===== src/rtl/step_shaper_pkg.sv =====
// Shared types and sizing helpers for the step pulse shaper.
package step_shaper_pkg;

    typedef enum logic [1:0] {
        ST_IDLE  = 2'd0,
        ST_SETUP = 2'd1,
        ST_HIGH  = 2'd2,
        ST_LOW   = 2'd3
    } axis_state_e;

    // Timer must hold the largest of the three phase lengths.
    function automatic int timer_w(input int high_cyc, input int low_cyc, input int setup_cyc);
        int m;
        m = high_cyc;
        if (low_cyc > m)   m = low_cyc;
        if (setup_cyc > m) m = setup_cyc;
        return $clog2(m + 1);
    endfunction

    // FIFO pointer width for a power-of-two depth.
    function automatic int ptr_w(input int depth);
        return $clog2(depth);
    endfunction

endpackage


===== src/rtl/step_pulse_shaper_axis.sv =====
// One axis: request edge detect, direction FIFO, pulse FSM with timer,
// and signed position counter.
module axis_shaper
    import step_shaper_pkg::*;
#(
    parameter int PULSE_HIGH_CYC = 100,
    parameter int PULSE_LOW_CYC  = 100,
    parameter int DIR_SETUP_CYC  = 50,
    parameter int FIFO_DEPTH     = 16,
    parameter int POS_W          = 32
) (
    input  logic             clk_i,
    input  logic             rst_i,
    input  logic             enable_i,
    input  logic             step_i,
    input  logic             dir_i,
    input  logic             pos_clr_i,
    input  logic             ovf_clr_i,
    output logic             step_o,
    output logic             dir_o,
    output logic             busy_o,
    output logic             ovf_o,
    output logic [POS_W-1:0] pos_o
);
    localparam int TW = timer_w(PULSE_HIGH_CYC, PULSE_LOW_CYC, DIR_SETUP_CYC);
    localparam int PW = ptr_w(FIFO_DEPTH);

    localparam logic [TW-1:0]    HIGH_LD   = TW'(PULSE_HIGH_CYC - 1);
    localparam logic [TW-1:0]    LOW_LD    = TW'(PULSE_LOW_CYC - 1);
    localparam logic [TW-1:0]    SETUP_LD  = TW'(DIR_SETUP_CYC - 1);
    localparam logic [TW-1:0]    TMR_ONE   = TW'(1);
    localparam logic [PW-1:0]    PTR_ONE   = PW'(1);
    localparam logic [PW:0]      CNT_ONE   = (PW+1)'(1);
    localparam logic [PW:0]      CNT_FULL  = (PW+1)'(FIFO_DEPTH);
    localparam logic [POS_W-1:0] POS_ONE   = POS_W'(1);

    logic                  step_prev_q;
    logic [FIFO_DEPTH-1:0] fifo_q;
    logic [PW-1:0]         wr_ptr_q, rd_ptr_q;
    logic [PW:0]           cnt_q;
    logic                  ovf_q;
    axis_state_e           state_q, state_d;
    logic [TW-1:0]         timer_q, timer_d;
    logic                  dir_q, dir_d;
    logic [POS_W-1:0]      pos_q, pos_d;

    logic req, empty, full, pop, push_try, push, drop, head, hi_entry;

    assign req      = step_i & ~step_prev_q;
    assign empty    = (cnt_q == '0);
    assign full     = (cnt_q == CNT_FULL);
    assign head     = fifo_q[rd_ptr_q];
    assign pop      = enable_i & ~empty & (state_q == ST_IDLE);
    assign push_try = enable_i & req;
    // A full FIFO still accepts a push when the same cycle pops.
    assign push     = push_try & (~full | pop);
    assign drop     = push_try & full & ~pop;

    // Edge detect on the raw step request.
    always_ff @(posedge clk_i) begin
        if (rst_i) step_prev_q <= 1'b0;
        else       step_prev_q <= step_i;
    end

    // Direction FIFO; enable low flushes it.
    always_ff @(posedge clk_i) begin
        if (rst_i || !enable_i) begin
            fifo_q   <= '0;
            wr_ptr_q <= '0;
            rd_ptr_q <= '0;
            cnt_q    <= '0;
        end else begin
            if (push) begin
                fifo_q[wr_ptr_q] <= dir_i;
                wr_ptr_q         <= wr_ptr_q + PTR_ONE;
            end
            if (pop) rd_ptr_q <= rd_ptr_q + PTR_ONE;
            case ({push, pop})
                2'b10:   cnt_q <= cnt_q + CNT_ONE;
                2'b01:   cnt_q <= cnt_q - CNT_ONE;
                default: cnt_q <= cnt_q;
            endcase
        end
    end

    // Sticky overflow; a new drop wins over a coincident clear.
    always_ff @(posedge clk_i) begin
        if (rst_i) ovf_q <= 1'b0;
        else       ovf_q <= (ovf_q & ~ovf_clr_i) | drop;
    end

    // FSM state, phase timer and registered direction.
    always_ff @(posedge clk_i) begin
        if (rst_i) begin
            state_q <= ST_IDLE;
            timer_q <= '0;
            dir_q   <= 1'b0;
        end else begin
            state_q <= state_d;
            timer_q <= timer_d;
            dir_q   <= dir_d;
        end
    end

    // Next state: direction only changes when leaving IDLE, so it is
    // stable through SETUP, HIGH and LOW.
    always_comb begin
        state_d = state_q;
        timer_d = timer_q;
        dir_d   = dir_q;
        case (state_q)
            ST_IDLE: begin
                if (pop) begin
                    if (head == dir_q) begin
                        state_d = ST_HIGH;
                        timer_d = HIGH_LD;
                    end else begin
                        dir_d   = head;
                        state_d = ST_SETUP;
                        timer_d = SETUP_LD;
                    end
                end
            end
            ST_SETUP: begin
                if (timer_q == '0) begin
                    state_d = ST_HIGH;
                    timer_d = HIGH_LD;
                end else timer_d = timer_q - TMR_ONE;
            end
            ST_HIGH: begin
                if (timer_q == '0) begin
                    state_d = ST_LOW;
                    timer_d = LOW_LD;
                end else timer_d = timer_q - TMR_ONE;
            end
            ST_LOW: begin
                if (timer_q == '0) state_d = ST_IDLE;
                else               timer_d = timer_q - TMR_ONE;
            end
            default: state_d = ST_IDLE;
        endcase
    end

    // Outputs decoded from the registered state.
    always_comb begin
        step_o   = (state_q == ST_HIGH);
        busy_o   = ~empty | (state_q != ST_IDLE);
        hi_entry = (state_d == ST_HIGH) & (state_q != ST_HIGH);
    end

    // Position next value: clear first, then apply the step on HIGH entry.
    always_comb begin
        pos_d = pos_clr_i ? '0 : pos_q;
        if (hi_entry) pos_d = dir_d ? (pos_d + POS_ONE) : (pos_d - POS_ONE);
    end

    // Position register, wraps modulo 2^POS_W.
    always_ff @(posedge clk_i) begin
        if (rst_i) pos_q <= '0;
        else       pos_q <= pos_d;
    end

    assign dir_o = dir_q;
    assign ovf_o = ovf_q;
    assign pos_o = pos_q;

endmodule


===== src/rtl/step_pulse_shaper.sv =====
// Two independent step/dir shaping channels sharing enable and clear pulses.
module step_pulse_shaper
    import step_shaper_pkg::*;
#(
    parameter int PULSE_HIGH_CYC = 100,
    parameter int PULSE_LOW_CYC  = 100,
    parameter int DIR_SETUP_CYC  = 50,
    parameter int FIFO_DEPTH     = 16,
    parameter int POS_W          = 32
) (
    input  logic             PCLK,
    input  logic             PRESERN,
    input  logic             enable,
    input  logic             step1_in,
    input  logic             dir1_in,
    input  logic             step2_in,
    input  logic             dir2_in,
    input  logic             pos_clr,
    input  logic             ovf_clr,
    output logic             step1,
    output logic             dir1,
    output logic             step2,
    output logic             dir2,
    output logic [POS_W-1:0] pos1,
    output logic [POS_W-1:0] pos2,
    output logic             busy1,
    output logic             busy2,
    output logic             ovf1,
    output logic             ovf2
);
    axis_shaper #(
        .PULSE_HIGH_CYC(PULSE_HIGH_CYC), .PULSE_LOW_CYC(PULSE_LOW_CYC),
        .DIR_SETUP_CYC(DIR_SETUP_CYC), .FIFO_DEPTH(FIFO_DEPTH), .POS_W(POS_W)
    ) u_axis1 (
        .clk_i(PCLK), .rst_i(PRESERN), .enable_i(enable),
        .step_i(step1_in), .dir_i(dir1_in),
        .pos_clr_i(pos_clr), .ovf_clr_i(ovf_clr),
        .step_o(step1), .dir_o(dir1), .busy_o(busy1), .ovf_o(ovf1), .pos_o(pos1)
    );

    axis_shaper #(
        .PULSE_HIGH_CYC(PULSE_HIGH_CYC), .PULSE_LOW_CYC(PULSE_LOW_CYC),
        .DIR_SETUP_CYC(DIR_SETUP_CYC), .FIFO_DEPTH(FIFO_DEPTH), .POS_W(POS_W)
    ) u_axis2 (
        .clk_i(PCLK), .rst_i(PRESERN), .enable_i(enable),
        .step_i(step2_in), .dir_i(dir2_in),
        .pos_clr_i(pos_clr), .ovf_clr_i(ovf_clr),
        .step_o(step2), .dir_o(dir2), .busy_o(busy2), .ovf_o(ovf2), .pos_o(pos2)
    );

endmodule


===== config.mk =====
export PLATFORM = ihp-sg13g2
export DESIGN_NAME = step_pulse_shaper
export DESIGN_NICKNAME = d
export VERILOG_FILES = /design/src/rtl/step_shaper_pkg.sv /design/src/rtl/step_pulse_shaper_axis.sv /design/src/rtl/step_pulse_shaper.sv
export SDC_FILE = /design/constraint.sdc
export NUM_CORES = 1
export LEC_CHECK = 0
export BUFFER_PORTS_ARGS = -buffer_cell sg13g2_buf_4
export CORE_MARGIN = 18
export CORE_UTILIZATION = 67
export CTS_CLUSTER_SIZE = 7
export DETAILED_ROUTE_END_ITERATION = 8
export PLACE_DENSITY = 0.93
export SETUP_SLACK_MARGIN = 0.5
export SKIP_CTS_REPAIR_TIMING = 1
export SYNTH_ARGS = -nofsm -noshare
export SYNTH_HDL_FRONTEND = slang
export SYNTH_HIERARCHICAL = 1
export SYNTH_SLANG_ARGS = --single-unit

===== constraint.sdc =====
create_clock -name PCLK -period 4.29 [get_ports PCLK]
set_clock_uncertainty 0.1 [all_clocks]
set_input_delay 0.858 -clock PCLK [delete_from_list [all_inputs] [get_ports PCLK]]
set_output_delay 0.858 -clock PCLK [all_outputs]
set_load 0.05 [all_outputs]

Word-level counts from Yosys, hierarchy flattened
Index checks and enable logic that the tools add are counted.
Widths: inputs -> output; s select.
Storage, ports and cells
  register bits after elaboration: 146
  bits of input ports: 9
  output and inout port bits: 72
  word-level logic and storage cells: 159
Operators by class
  $add $sub $neg: 14
  $lt $le $gt $ge: 6
  eq/ne operators: 22
  multiplexer cells: 46
  bitwise logic cells: 33
  reduce and logical (&&, ||, !) cells: 18
Operators with widths (number)
  $mux 32: 6
  $add 32x1->32 const B: 2
  $sub 32x1->32 const B: 2
  $mux 7: 8
  $pmux 7 s3: 2
  $bwmux 16: 2
  $lt 4x5->1 const B: 4
  $mux 2: 10
  $pmux 5 s2: 2
  $and 1x1->1: 18
  $add 4x1->4 const B: 4
  $eq 2x2->1 const B: 8
  $pmux 2 s4: 2
  $logic_not 7->1: 2
  $sub 7x1->7 const B: 2
  $add 5x1->5 const B: 2
  $eq 5x5->1 const B: 2
  $logic_not 5->1: 2
  $mux 1: 10
  $sub 5x1->5 const B: 2
  $not 1->1: 9
  $bmux 1 s4: 2
  $demux 1 s4: 2
  $eq 2x1->1 const B: 4
  other kinds (12): 30

Longest topological paths before layout
Gate-level depths: netlist of run 1.
  depth in word-level cells: 9
  gate-level depth with buffers: 14
  mapped depth without buffers: 9

Modules after synthesis
Netlist of run 1, hierarchy kept.
By module, submodules not included
  axis_shaper at u_axis2: instances 1, cells each 754, area each 10165.4 um2
  axis_shaper at u_axis1: instances 1, cells each 665, area each 9623.4 um2

Worst setup path after synthesis of run 1
OpenSTA, ideal clock, no wires.
  kind: input -> register
  start point: input enable
  end point: register u_axis2.pos_q[25], in the netlist u_axis2/pos_o[25]
  setup time: 122 ps
  arrival: 2329 ps
  setup slack: 1739 ps
  stages on the path: 13
  buffers on the path: 4
  cells stage by stage: buf_2 > inv_1 > a21o_1 > buf_4 > nor4_1 > nor3_1 > buf_2 > or2_1 > a221oi_1 > buf_2 > nor3_1 > o21ai_1 > mux2_1
On the way
  word-level cells in the longest chain between the ends: 7
  elaborated cells on any way between the ends: 10
Ends and longest elaborated chain
  from (decl): RTL line step_pulse_shaper.sv:13  | input logic enable,
  $and 1x1->1 * (2 in series): RTL line step_pulse_shaper_axis.sv:53  | assign pop = enable_i & ~empty & (state_q == ST_IDLE);
  $mux 2: RTL line step_pulse_shaper_axis.sv:113  | if (pop) begin
  $pmux 2 s4: RTL line step_pulse_shaper_axis.sv:111  | case (state_q)
  $eq 2x2->1: RTL line step_pulse_shaper_axis.sv:148  | hi_entry = (state_d == ST_HIGH) & (state_q != ST_HIGH);
  $and 1x1->1: RTL line step_pulse_shaper_axis.sv:148
  $mux 32 *: RTL line step_pulse_shaper_axis.sv:154  | if (hi_entry) pos_d = dir_d ? (pos_d + POS_ONE) : (pos_d - POS_ONE);
  to (signal assigned): RTL line step_pulse_shaper_axis.sv:160  | else pos_q <= pos_d;
  to (decl): RTL line step_pulse_shaper_axis.sv:45  | logic [POS_W-1:0] pos_q, pos_d;
Every way passes the cells marked *; elsewhere a longest branch is shown, timed or not.
A chain may end at the register's enable or synchronous reset.

Worst setup path in the final report of run 1
  start point: input enable
  end point: register u_axis2.pos_q[15], in the netlist u_axis2/pos_o[15]
Same word-level chain as after synthesis.

==> reports/results.ini, run 1 <==
[run_status]
outcome=finished with violations
violations=max-fanout violations

[placed_design]
port_buffers=80
gp_congestion=0.520
place_hpwl_um=30200

[synth]
synth_cells=1419
ys_top_cells_by_count=161 x nor2_1, 146 x dfrbpq_1, 125 x nand2_1
yosys.area.top_type_share_pct=36.1
synth_top_cell_by_area=dfrbpq_1
syn_area_um2=19800
synth_seq_cells=146
yosysSeqAreaShare_pct=36.1
ys_warn_count=5
synthFlopType=dfrbpq_1
syn_avg_cell_area_um2=13.9
synth.most_common_cell=nor2_1
synthDistinctLibCells=37
yosys-top-cells-area=dfrbpq_1 36%, nor2_1 5.9%, a21oi_1 5.4%, mux2_1 4.9%, nand2_1 4.6%

[worst_setup_path]
path_cells=buf_4 > buf_1 > inv_1 > a21o_1 > nor2_1 > nand4_1 > a221oi_1 > and3_1 > nand3_1 > a21oi_1 > a221oi_1
path_class=input port to flip-flop
rrSetupSlack_ps=1410
crit_required_ps=4430
crit_top_cell=a221oi_1
reg2reg_depth=9
r2r_end=u_axis2/pos_o[29]
cp-end-kind=flip-flop
critPathLaunchType=input port
path_max_fanout=8
startpoint=enable
critPathSlowestCell=a221oi_1
slowest_delay_ps=550
rr_startpoint=u_axis2/rd_ptr_q[2]
cp.arrival_ps=3160

[grt]
grt_pass1_vias=10500
antenna_found_initial=0
grt_usage_pct=13.0
grt_pass1_wl_um=67300
grt_max_degree=17
grt.overflow.total=0

[sta]
report.final.slew_viol_count=0
max_freq_ghz=0.331
tns_ps=0
final-setup-viol-count=0
hold_violations=0
fin_crit_sh_pct=70.4
worst_pin_slew_ps=575
drv_fanout=1
rsz0062_at_grt=no
relSlewSlack_pct=77.1
min_period_ps=3020

[run]
cap_violations=0

[min_path]
min_path_type=flip-flop to flip-flop
min_to=u_axis2/fifo_q[8]
hold_depth=2
hp-start=u_axis2/fifo_q[8]

[final_layout]
areaGrowthSynthToFinish_pct=16.8
n_antenna_cell=0
drive_gt1_share_pct=8.94
final_net_count=1674

[floorplanning]
die_area_um2=43200
core_um2=29100
well_tap_count=0
initial_core_util_pct=67.9
io_pins=81
rows=45
dieHeight_um=208
die_x_um=208

[clocking]
h-tree-depth=5
cts_tree=built
clock_latency_ps=380
numCtsBuffers=49
clk_pin_slew_worst_paths_ps=30
cts_num_sinks=146
clock_path_buffers=3
cts_root_buf=buf_8

[routing]
routed.top_layer=Metal5
firstDrtPassIters=6
drtIter0Drc=1103
metal2_length_um=21000
metal3_length_um=17000
dr_total_vias=11500
dr_wl_metal4_um=4250
post_drt_wl_per_cell_um=25.2
drt_wl_total_um=42300
drtAntennaViolNets=0
drc=0
viasPerCell=6.83

[power]
p_comb_share_pct=27.6
ir_worst_vdd_uv=9250
power_per_cell_area_nw_per_um2=223
p_switching_mw=1.48
intPower_mw=3.66
swShare_pct=28.8
p_total_mw=5.15
power_frac_clock_pct=31.4
p_leak_nw=541
p_seq_share_pct=41.0

## critical path, delay by kind of cell
family,cells,cell delay [ps]
compound gates,4,930
buf+inv,3,340
simple gates,4,1030
## layout by cell type, fill, tap and decap left out, types with 15 or more instances in the layout
master and count:
nand2_1 125, buf_4 80, and3_1 19, xor2_1 15, nand2b_1 28, nor2b_1 38
dfrbpq_1 146, tiehi 146, buf_8 33, buf_16 16, nand4_1 30, a22oi_1 24
a21oi_1 118, nor4_1 20, nand3_1 71, o21ai_1 84, buf_1 105, nor3_1 68
inv_1 59, or4_1 19, and2_1 53, a21o_1 18, or2_1 20, a221oi_1 24
nor2_1 161, mux2_1 53, xnor2_1 43
## how the worst max path moves through the flow
stage                         to  slack (ps)  cells past startpoint
6_report       u_axis2/pos_o[15]        1270                     11
5_1_grt        u_axis2/pos_o[15]        1120                     11
4_1_cts        u_axis2/pos_o[15]        1340                     11
3_5_place_dp   u_axis2/pos_o[15]        1020                     11
3_3_place_gp   u_axis2/pos_o[15]        1120                     11
2_1_floorplan  u_axis2/pos_o[25]        1740                     13
## power groups by stage
stage	logic [mW]	clock network, mW	registers [mW]
after detailed placement	1.36	0	2.13
after floorplan	0.975	0	2.19
after CTS	1.38	1.62	2.11
after global placement	1.33	0	2.12
after global routing	1.53	1.69	2.12
final	1.42	1.62	2.11
## final cells by class
| cell class | count | area (um^2) |
|---|---|---|
| tie | 146 | 1060 |
| timing repair buffer | 186 | 1930 |
| clock inverter | 14 | 76.2 |
| sequential | 146 | 7150 |
| fill | 1143 | 6040 |
| multi-input combinational | 1091 | 11100 |
| inverter | 45 | 245 |
| clock buffer | 49 | 1500 |
## kinds of logic (layout without fill, tap and decap cells)
family,count (synthesis),in the layout,share of synthesized area [%]
AOI/OAI and AO/OA,273,273,13.9
xor gates and xnor gates,58,58,4.25
buffers and inverters,180,294,7.50
DFF,146,146,36.1
muxes,59,59,6.01
other,2,146,0.0734
and+or+nand+nor,701,701,32.2
## sequential cells by signal, summed over array words and instances, names as in the netlist, 5 cells and up
signal           flops
u_axis1/fifo_q      16
u_axis2/pos_o       32
u_axis2/timer_q      7
u_axis1/cnt_q        5
u_axis1/timer_q      7
u_axis2/cnt_q        5
u_axis2/fifo_q      16
u_axis1/pos_o       32
## through the flow
stage / area [um^2] / worst slack [ps] / std cells / hold slack (ps) / utilization, %
after global routing: 23100 / 1120 / 1677 / 212 / 79.3
after detailed placement: 21500 / 1020 / 1614 / 193 / 73.9
final: 23100 / 1270 / 1677 / 199 / 79.3
after floorplan: 20800 / 1740 / 1563 / 176 / -
after global placement: 21500 / 1120 / 1614 / 186 / 73.9
after CTS: 23100 / 1340 / 1677 / 201 / 79.3
## routing by layer
| layer | vias up | GRT usage, % |
|---|---|---|
| Metal1 | 5414 | - |
| Metal2 | 5214 | 35.1 |
| Metal3 | 811 | 18.3 |
| Metal4 | 12 | 0.454 |
| Metal5 | - | 0.0739 |
No activity file was read; power rests on OpenSTA's default activity.
==> inputs of run 2 (changes only) <==
--- a/config.mk
+++ b/config.mk
@@ -7,10 +7,10 @@
 export LEC_CHECK = 0
 export BUFFER_PORTS_ARGS = -buffer_cell sg13g2_buf_4
 export CORE_MARGIN = 18
-export CORE_UTILIZATION = 67
+export CORE_UTILIZATION = 62
 export CTS_CLUSTER_SIZE = 7
 export DETAILED_ROUTE_END_ITERATION = 8
-export PLACE_DENSITY = 0.93
+export PLACE_DENSITY = 0.87
 export SETUP_SLACK_MARGIN = 0.5
 export SKIP_CTS_REPAIR_TIMING = 1
 export SYNTH_ARGS = -nofsm -noshare
==> constraint.sdc (replaced) <==
create_clock -name PCLK -period 2.82 [get_ports PCLK]
set_clock_uncertainty 0.1 [all_clocks]
set_input_delay 0.564 -clock PCLK [delete_from_list [all_inputs] [get_ports PCLK]]
set_output_delay 0.564 -clock PCLK [all_outputs]
set_load 0.05 [all_outputs]
==> run 2 against run 1 <==
The run still ends with max-fanout violations unresolved. Die area rose by 6.6%. Largest power group unchanged. Wire length fell by 2.9%. Setup slack got worse by 760 ps. Combinational power rose by 56%. Total power rose by 53%.
==> reports/results.ini, run 2 (same netlist as run 1, synthesis figures left out) <==
[sta]
relSlewSlack_pct=84.5  ; +7.4 points
rsz0062_at_grt=no
hold_violations=0  ; unchanged
final-setup-viol-count=0  ; unchanged
whs_ps=201  ; +2.03 ps
fin_crit_sh_pct=81.9
min_period_ps=2310
worst_pin_slew_ps=388  ; -187 ps
drv_fanout=1  ; unchanged
max_freq_ghz=0.433
report.final.slew_viol_count=0  ; unchanged
setup_slack_ps=510  ; -760 ps
tns_ps=0  ; unchanged

[final_layout]
drive_gt1_share_pct=10.2  ; +1.2 points
final_util_pct=74.1  ; -5.2 points
layout_commonest_cell=nor2_1
final_cell_mix=160 x nor2_1, 146 x tiehi, 142 x dfrbpq_1
final_net_count=1708  ; +2.0%
areaGrowthSynthToFinish_pct=18.5
n_antenna_cell=0  ; unchanged

[worst_setup_path]
cp-end-kind=flip-flop
critPathLaunchType=flip-flop
path_cells=mux4_1 > mux2_1 > mux2_2 > o21ai_1 > buf_2 > nand3_1 > buf_4 > a221oi_1 > buf_2 > nor3_1 > o21ai_1 > mux2_1
path_max_fanout=7  ; -1
cp.arrival_ps=2460  ; -700 ps
slowest_delay_ps=240  ; -310 ps
path_class=flip-flop to flip-flop
critPathSlowestCell=dfrbpq_2
crit_required_ps=2970  ; -1460 ps
rrSetupSlack_ps=510  ; -900 ps

[placed_design]
post-place-ws_ps=200  ; -819 ps
gp_congestion=0.542  ; +4.2%
place_hpwl_um=30500  ; +1.1%
port_buffers=80  ; unchanged

[power]
p_leak_nw=650  ; +20%
p_total_mw=7.90  ; +53%
ir_worst_vdd_uv=9180  ; -0.81%
power_frac_clock_pct=31.2  ; -0.2 points
intPower_mw=5.63  ; +54%
p_comb_share_pct=28.1  ; +0.5 points
power_per_cell_area_nw_per_um2=337  ; +51%
p_switching_mw=2.27  ; +53%
p_seq_share_pct=40.7  ; -0.3 points
swShare_pct=28.7  ; -0.11 points

[routing]
drt_wl_total_um=41100  ; -2.9%
dr_total_vias=11000  ; -3.7%
post_drt_wl_per_cell_um=24.0  ; -4.8%
firstDrtPassIters=5  ; -1
drtIter0Drc=980  ; -11%
drc=0  ; unchanged
drtAntennaViolNets=0  ; unchanged
viasPerCell=6.45  ; -5.6%

[min_path]
min_path_type=flip-flop to flip-flop

[grt]
grt_pass1_vias=10300  ; -2.0%
grt_pass1_wl_um=65300  ; -3.0%
grt_max_degree=17  ; unchanged
grt.overflow.total=0  ; unchanged
antenna_found_initial=0  ; unchanged
grt_usage_pct=11.8  ; -1.3 points

[clocking]
numCtsBuffers=49  ; unchanged
clk_pin_slew_worst_paths_ps=30  ; about the same
cts_num_sinks=146  ; unchanged
clock_path_buffers=3  ; unchanged
cts_tree=built
clock_latency_ps=380  ; about the same
h-tree-depth=5  ; unchanged
cts_root_buf=buf_8

[floorplanning]
io_pins=81  ; unchanged
dieHeight_um=215  ; +3.3%
core_um2=31600  ; +8.5%
die_x_um=215  ; +3.3%
die_area_um2=46100  ; +6.6%
well_tap_count=0  ; unchanged
initial_core_util_pct=62.6  ; -5.3 points
rows=47  ; +4.4%

[run]
cap_violations=0  ; unchanged

[run_status]
violations=max-fanout violations
outcome=finished with violations

run 2: changes by cell type in the layout (fill, tap and decap cells not counted), sizes merged:
| cell | change |
|---|---|
| buf | +34 |
run 2: critical path, delay by kind of cell (launching register included):
family / cells / cell delay [ps]
multiplexers: 4 / 820
AO/OA/AOI/OAI: 3 / 470
buffers and inverters: 3 / 410
flip-flops: 1 / 240
AND/OR/NAND/NOR: 2 / 150
run 2: metal layers:
layer	up-vias	wire length, um	global-route usage, %
Metal5	-	13	0
Metal4	4	3010	0.240
Metal3	548	16900	17.0
Metal2	5008	21100	31.3
Metal1	5473	-	-
run 2: final timing paths:
check                 endpoint  cells past startpoint                 from
max          u_axis2/pos_o[25]                     12  u_axis2/rd_ptr_q[1]
min          u_axis2/fifo_q[6]                      2    u_axis2/fifo_q[6]
max reg2reg  u_axis2/pos_o[25]                     12  u_axis2/rd_ptr_q[1]
min reg2reg  u_axis2/fifo_q[6]                      2    u_axis2/fifo_q[6]
run 2: cell type report:
class	instances	area, um^2
Fill cell	1472	8190
Multi-Input combinational cell	1091	11200
Clock buffer	49	1500
Tie cell	146	1060
Inverter	45	245
Sequential cell	146	7160
Clock inverter	14	76.2
Timing Repair Buffer	220	2210
run 2: power groups by stage:
stage	Sequential [mW]	Clock [mW]	Combinational [mW]
2_1_floorplan	3.34	0	1.48
3_3_place_gp	3.23	0	2.03
3_5_place_dp	3.23	0	2.08
4_1_cts	3.21	2.49	2.10
5_1_grt	3.23	2.60	2.40
6_report	3.21	2.47	2.22
run 2: per-stage QoR:
stage | std cells | instance area (um^2)
after floorplan | 1563 | 20800
after global placement | 1626 | 21600
after detailed placement | 1626 | 21600
after CTS | 1689 | 23200
after global routing | 1711 | 23400
final | 1711 | 23400
==> inputs of run 3 (changes only) <==
--- a/config.mk
+++ b/config.mk
@@ -7,10 +7,10 @@
 export LEC_CHECK = 0
 export BUFFER_PORTS_ARGS = -buffer_cell sg13g2_buf_4
 export CORE_MARGIN = 18
-export CORE_UTILIZATION = 62
+export CORE_UTILIZATION = 56
 export CTS_CLUSTER_SIZE = 7
 export DETAILED_ROUTE_END_ITERATION = 8
-export PLACE_DENSITY = 0.87
+export PLACE_DENSITY = 0.83
 export SETUP_SLACK_MARGIN = 0.5
 export SKIP_CTS_REPAIR_TIMING = 1
 export SYNTH_ARGS = -nofsm -noshare
==> constraint.sdc (replaced) <==
create_clock -name PCLK -period 1.9 [get_ports PCLK]
set_clock_uncertainty 0.1 [all_clocks]
set_input_delay 0.38 -clock PCLK [delete_from_list [all_inputs] [get_ports PCLK]]
set_output_delay 0.38 -clock PCLK [all_outputs]
set_load 0.05 [all_outputs]
==> run 3 against run 2 <==
Core utilization up 4.4 points. Combinational power is 94% higher. Clock-buffer cell count stayed put. Critical path type unchanged. The flow finishes with violations (max-fanout violations, negative setup slack). Largest power group unchanged. First-iteration DRC count up 48%. Via count increased by 21%. Global-route usage is 0.19 points lower. Non-clock buffer count rose by 269. Total power rose by 62%. Critical path depth grew 1.
==> reports/results.ini, run 3 (same netlist as run 1, synthesis figures left out) <==
[run_status]
outcome=finished with violations
violations=max-fanout violations, negative setup slack

[final_layout]
multi_input_area_um2=11800  ; +5.4%
final_cells=1980  ; +16%
areaGrowthSynthToFinish_pct=37.9
final_cell_mix=261 x buf_1, 146 x tiehi, 139 x nor2_1
final_util_pct=78.5  ; +4.4 points
layout_commonest_cell=buf_1
area.sequential_um2=7200  ; +0.61%
n_antenna_cell=0  ; unchanged
post-route-cell-area_um2=27300  ; +16%
drive_gt1_share_pct=23.3  ; +13 points
nFillCells=1255  ; -15%
final_net_count=1977  ; +16%

[worst_setup_path]
critPathLaunchType=flip-flop
path_max_fanout=5  ; -2
crit_required_ps=2060  ; -910 ps
cp.arrival_ps=2370  ; -90 ps
cp-end-kind=flip-flop
path_class=flip-flop to flip-flop

[clocking]
cts_num_sinks=146  ; unchanged
h-tree-depth=5  ; unchanged
numCtsBuffers=49  ; unchanged
cts_root_buf=buf_8
clock_path_buffers=3  ; unchanged
clock_latency_ps=380  ; about the same
cts_tree=built
clk_pin_slew_worst_paths_ps=30  ; about the same

[routing]
viasPerCell=6.75  ; +4.7%
drt_wl_total_um=54300  ; +32%
routed.top_layer=Metal5
drc=0  ; unchanged
dr_wl_metal4_um=7340  ; +140%
drtIter0Drc=1454  ; +48%
post_drt_wl_per_cell_um=27.4  ; +14%
dr_total_vias=13400  ; +21%
drtAntennaViolNets=0  ; unchanged
metal3_length_um=20100  ; +19%
metal2_length_um=26600  ; +26%
firstDrtPassIters=5  ; unchanged

[power]
p_total_mw=12.8  ; +62%
p_leak_nw=729  ; +12%
ir_worst_vdd_uv=17200  ; +87%
power_per_cell_area_nw_per_um2=468  ; +39%

[floorplanning]
rows=49  ; +4.3%
io_pins=81  ; unchanged
die_area_um2=50200  ; +8.9%
initial_core_util_pct=56.9  ; -5.6 points
well_tap_count=0  ; unchanged
core_um2=34800  ; +9.9%
dieHeight_um=224  ; +4.3%
die_x_um=224  ; +4.3%

[sta]
worst_pin_slew_ps=319  ; -69.1 ps
max_freq_ghz=0.452  ; +4.4%
whs_ps=55.4  ; -146 ps
report.final.slew_viol_count=0  ; unchanged
min_period_ps=2210  ; -96.5 ps
fin_crit_sh_pct=116  ; +35 points
tns_ps=-5940  ; -5940 ps
setup_slack_ps=-313  ; -823 ps
hold_violations=0  ; unchanged
rsz0062_at_grt=yes
relSlewSlack_pct=87.3  ; +2.8 points
final-setup-viol-count=43  ; +43
drv_fanout=1  ; unchanged

[grt]
grt_pass1_vias=11200  ; +8.4%
antenna_found_initial=0  ; unchanged
grt_usage_pct=11.6  ; -0.19 points
grt_pass1_wl_um=71300  ; +9.3%
grt_max_degree=17  ; unchanged
grt.overflow.total=0  ; unchanged

[min_path]
min_path_type=input port to flip-flop

[placed_design]
gp_congestion=0.498  ; -8.1%
post-place-ws_ps=-249  ; -449 ps
place_hpwl_um=33600  ; +10%
dp.cells=1811  ; +11%
port_buffers=80  ; unchanged
place_area_um2=23400  ; +8.5%

[run]
cap_violations=0  ; unchanged

==> run 3: cell types whose count changed in the layout (fill, tap and decap cells not counted), moves of 24 or more <==
cell,delta
a21oi_2,+36
buf_1,+133
nand2_2,+32
dfrbpq_2,+24
dfrbpq_1,-24
nand2_1,-32
buf_2,+79
a21oi_1,-36
buf_8,+50
==> run 3: power by group <==
group          total [mW]  switching (mW)  internal (mW)
registers            4.73           0.185           4.55
clock network        3.73            1.21           2.52
logic                4.30            2.45           1.85
total                12.8            3.85           8.92
==> run 3: area by class of cell <==
type	instances	area share, %
clock buffers	49	5.51
flip-flops and latches	146	26.4
multi-input cells	1091	43.2
inverters	45	0.951
tie cells	146	3.88
clock inverters	14	0.279
repair buffers	489	19.7
==> run 3: routing by layer <==
metal,track usage (%),vias to the layer above
Metal1,-,6022
Metal3,16.4,1206
Metal2,31.0,6099
Metal4,0.573,45
Metal5,0,-
==> run 3: worst paths after layout <==
check | slack (ps) | from | to | depth (start not counted)
setup / recovery | -310 | u_axis2/rd_ptr_q[2] | u_axis2/pos_o[22] | 13
hold / removal | 60 | PRESERN | u_axis1/step_prev_q | 2
setup reg to reg | -310 | u_axis2/rd_ptr_q[2] | u_axis2/pos_o[22] | 13
hold reg to reg | 210 | u_axis1/fifo_q[15] | u_axis1/fifo_q[15] | 2
==> run 3: critical path, cell delays in order, from the launching register on <==
cell and delay (ps):
dfrbpq_2 210, buf_1 110, mux4_1 160, mux2_2 170, mux2_1 150, a221oi_1 240, buf_2 160, a22oi_1 100
a221oi_1 220, buf_2 160, buf_1 80, a22oi_1 70, xnor2_1 110, nor2_1 50
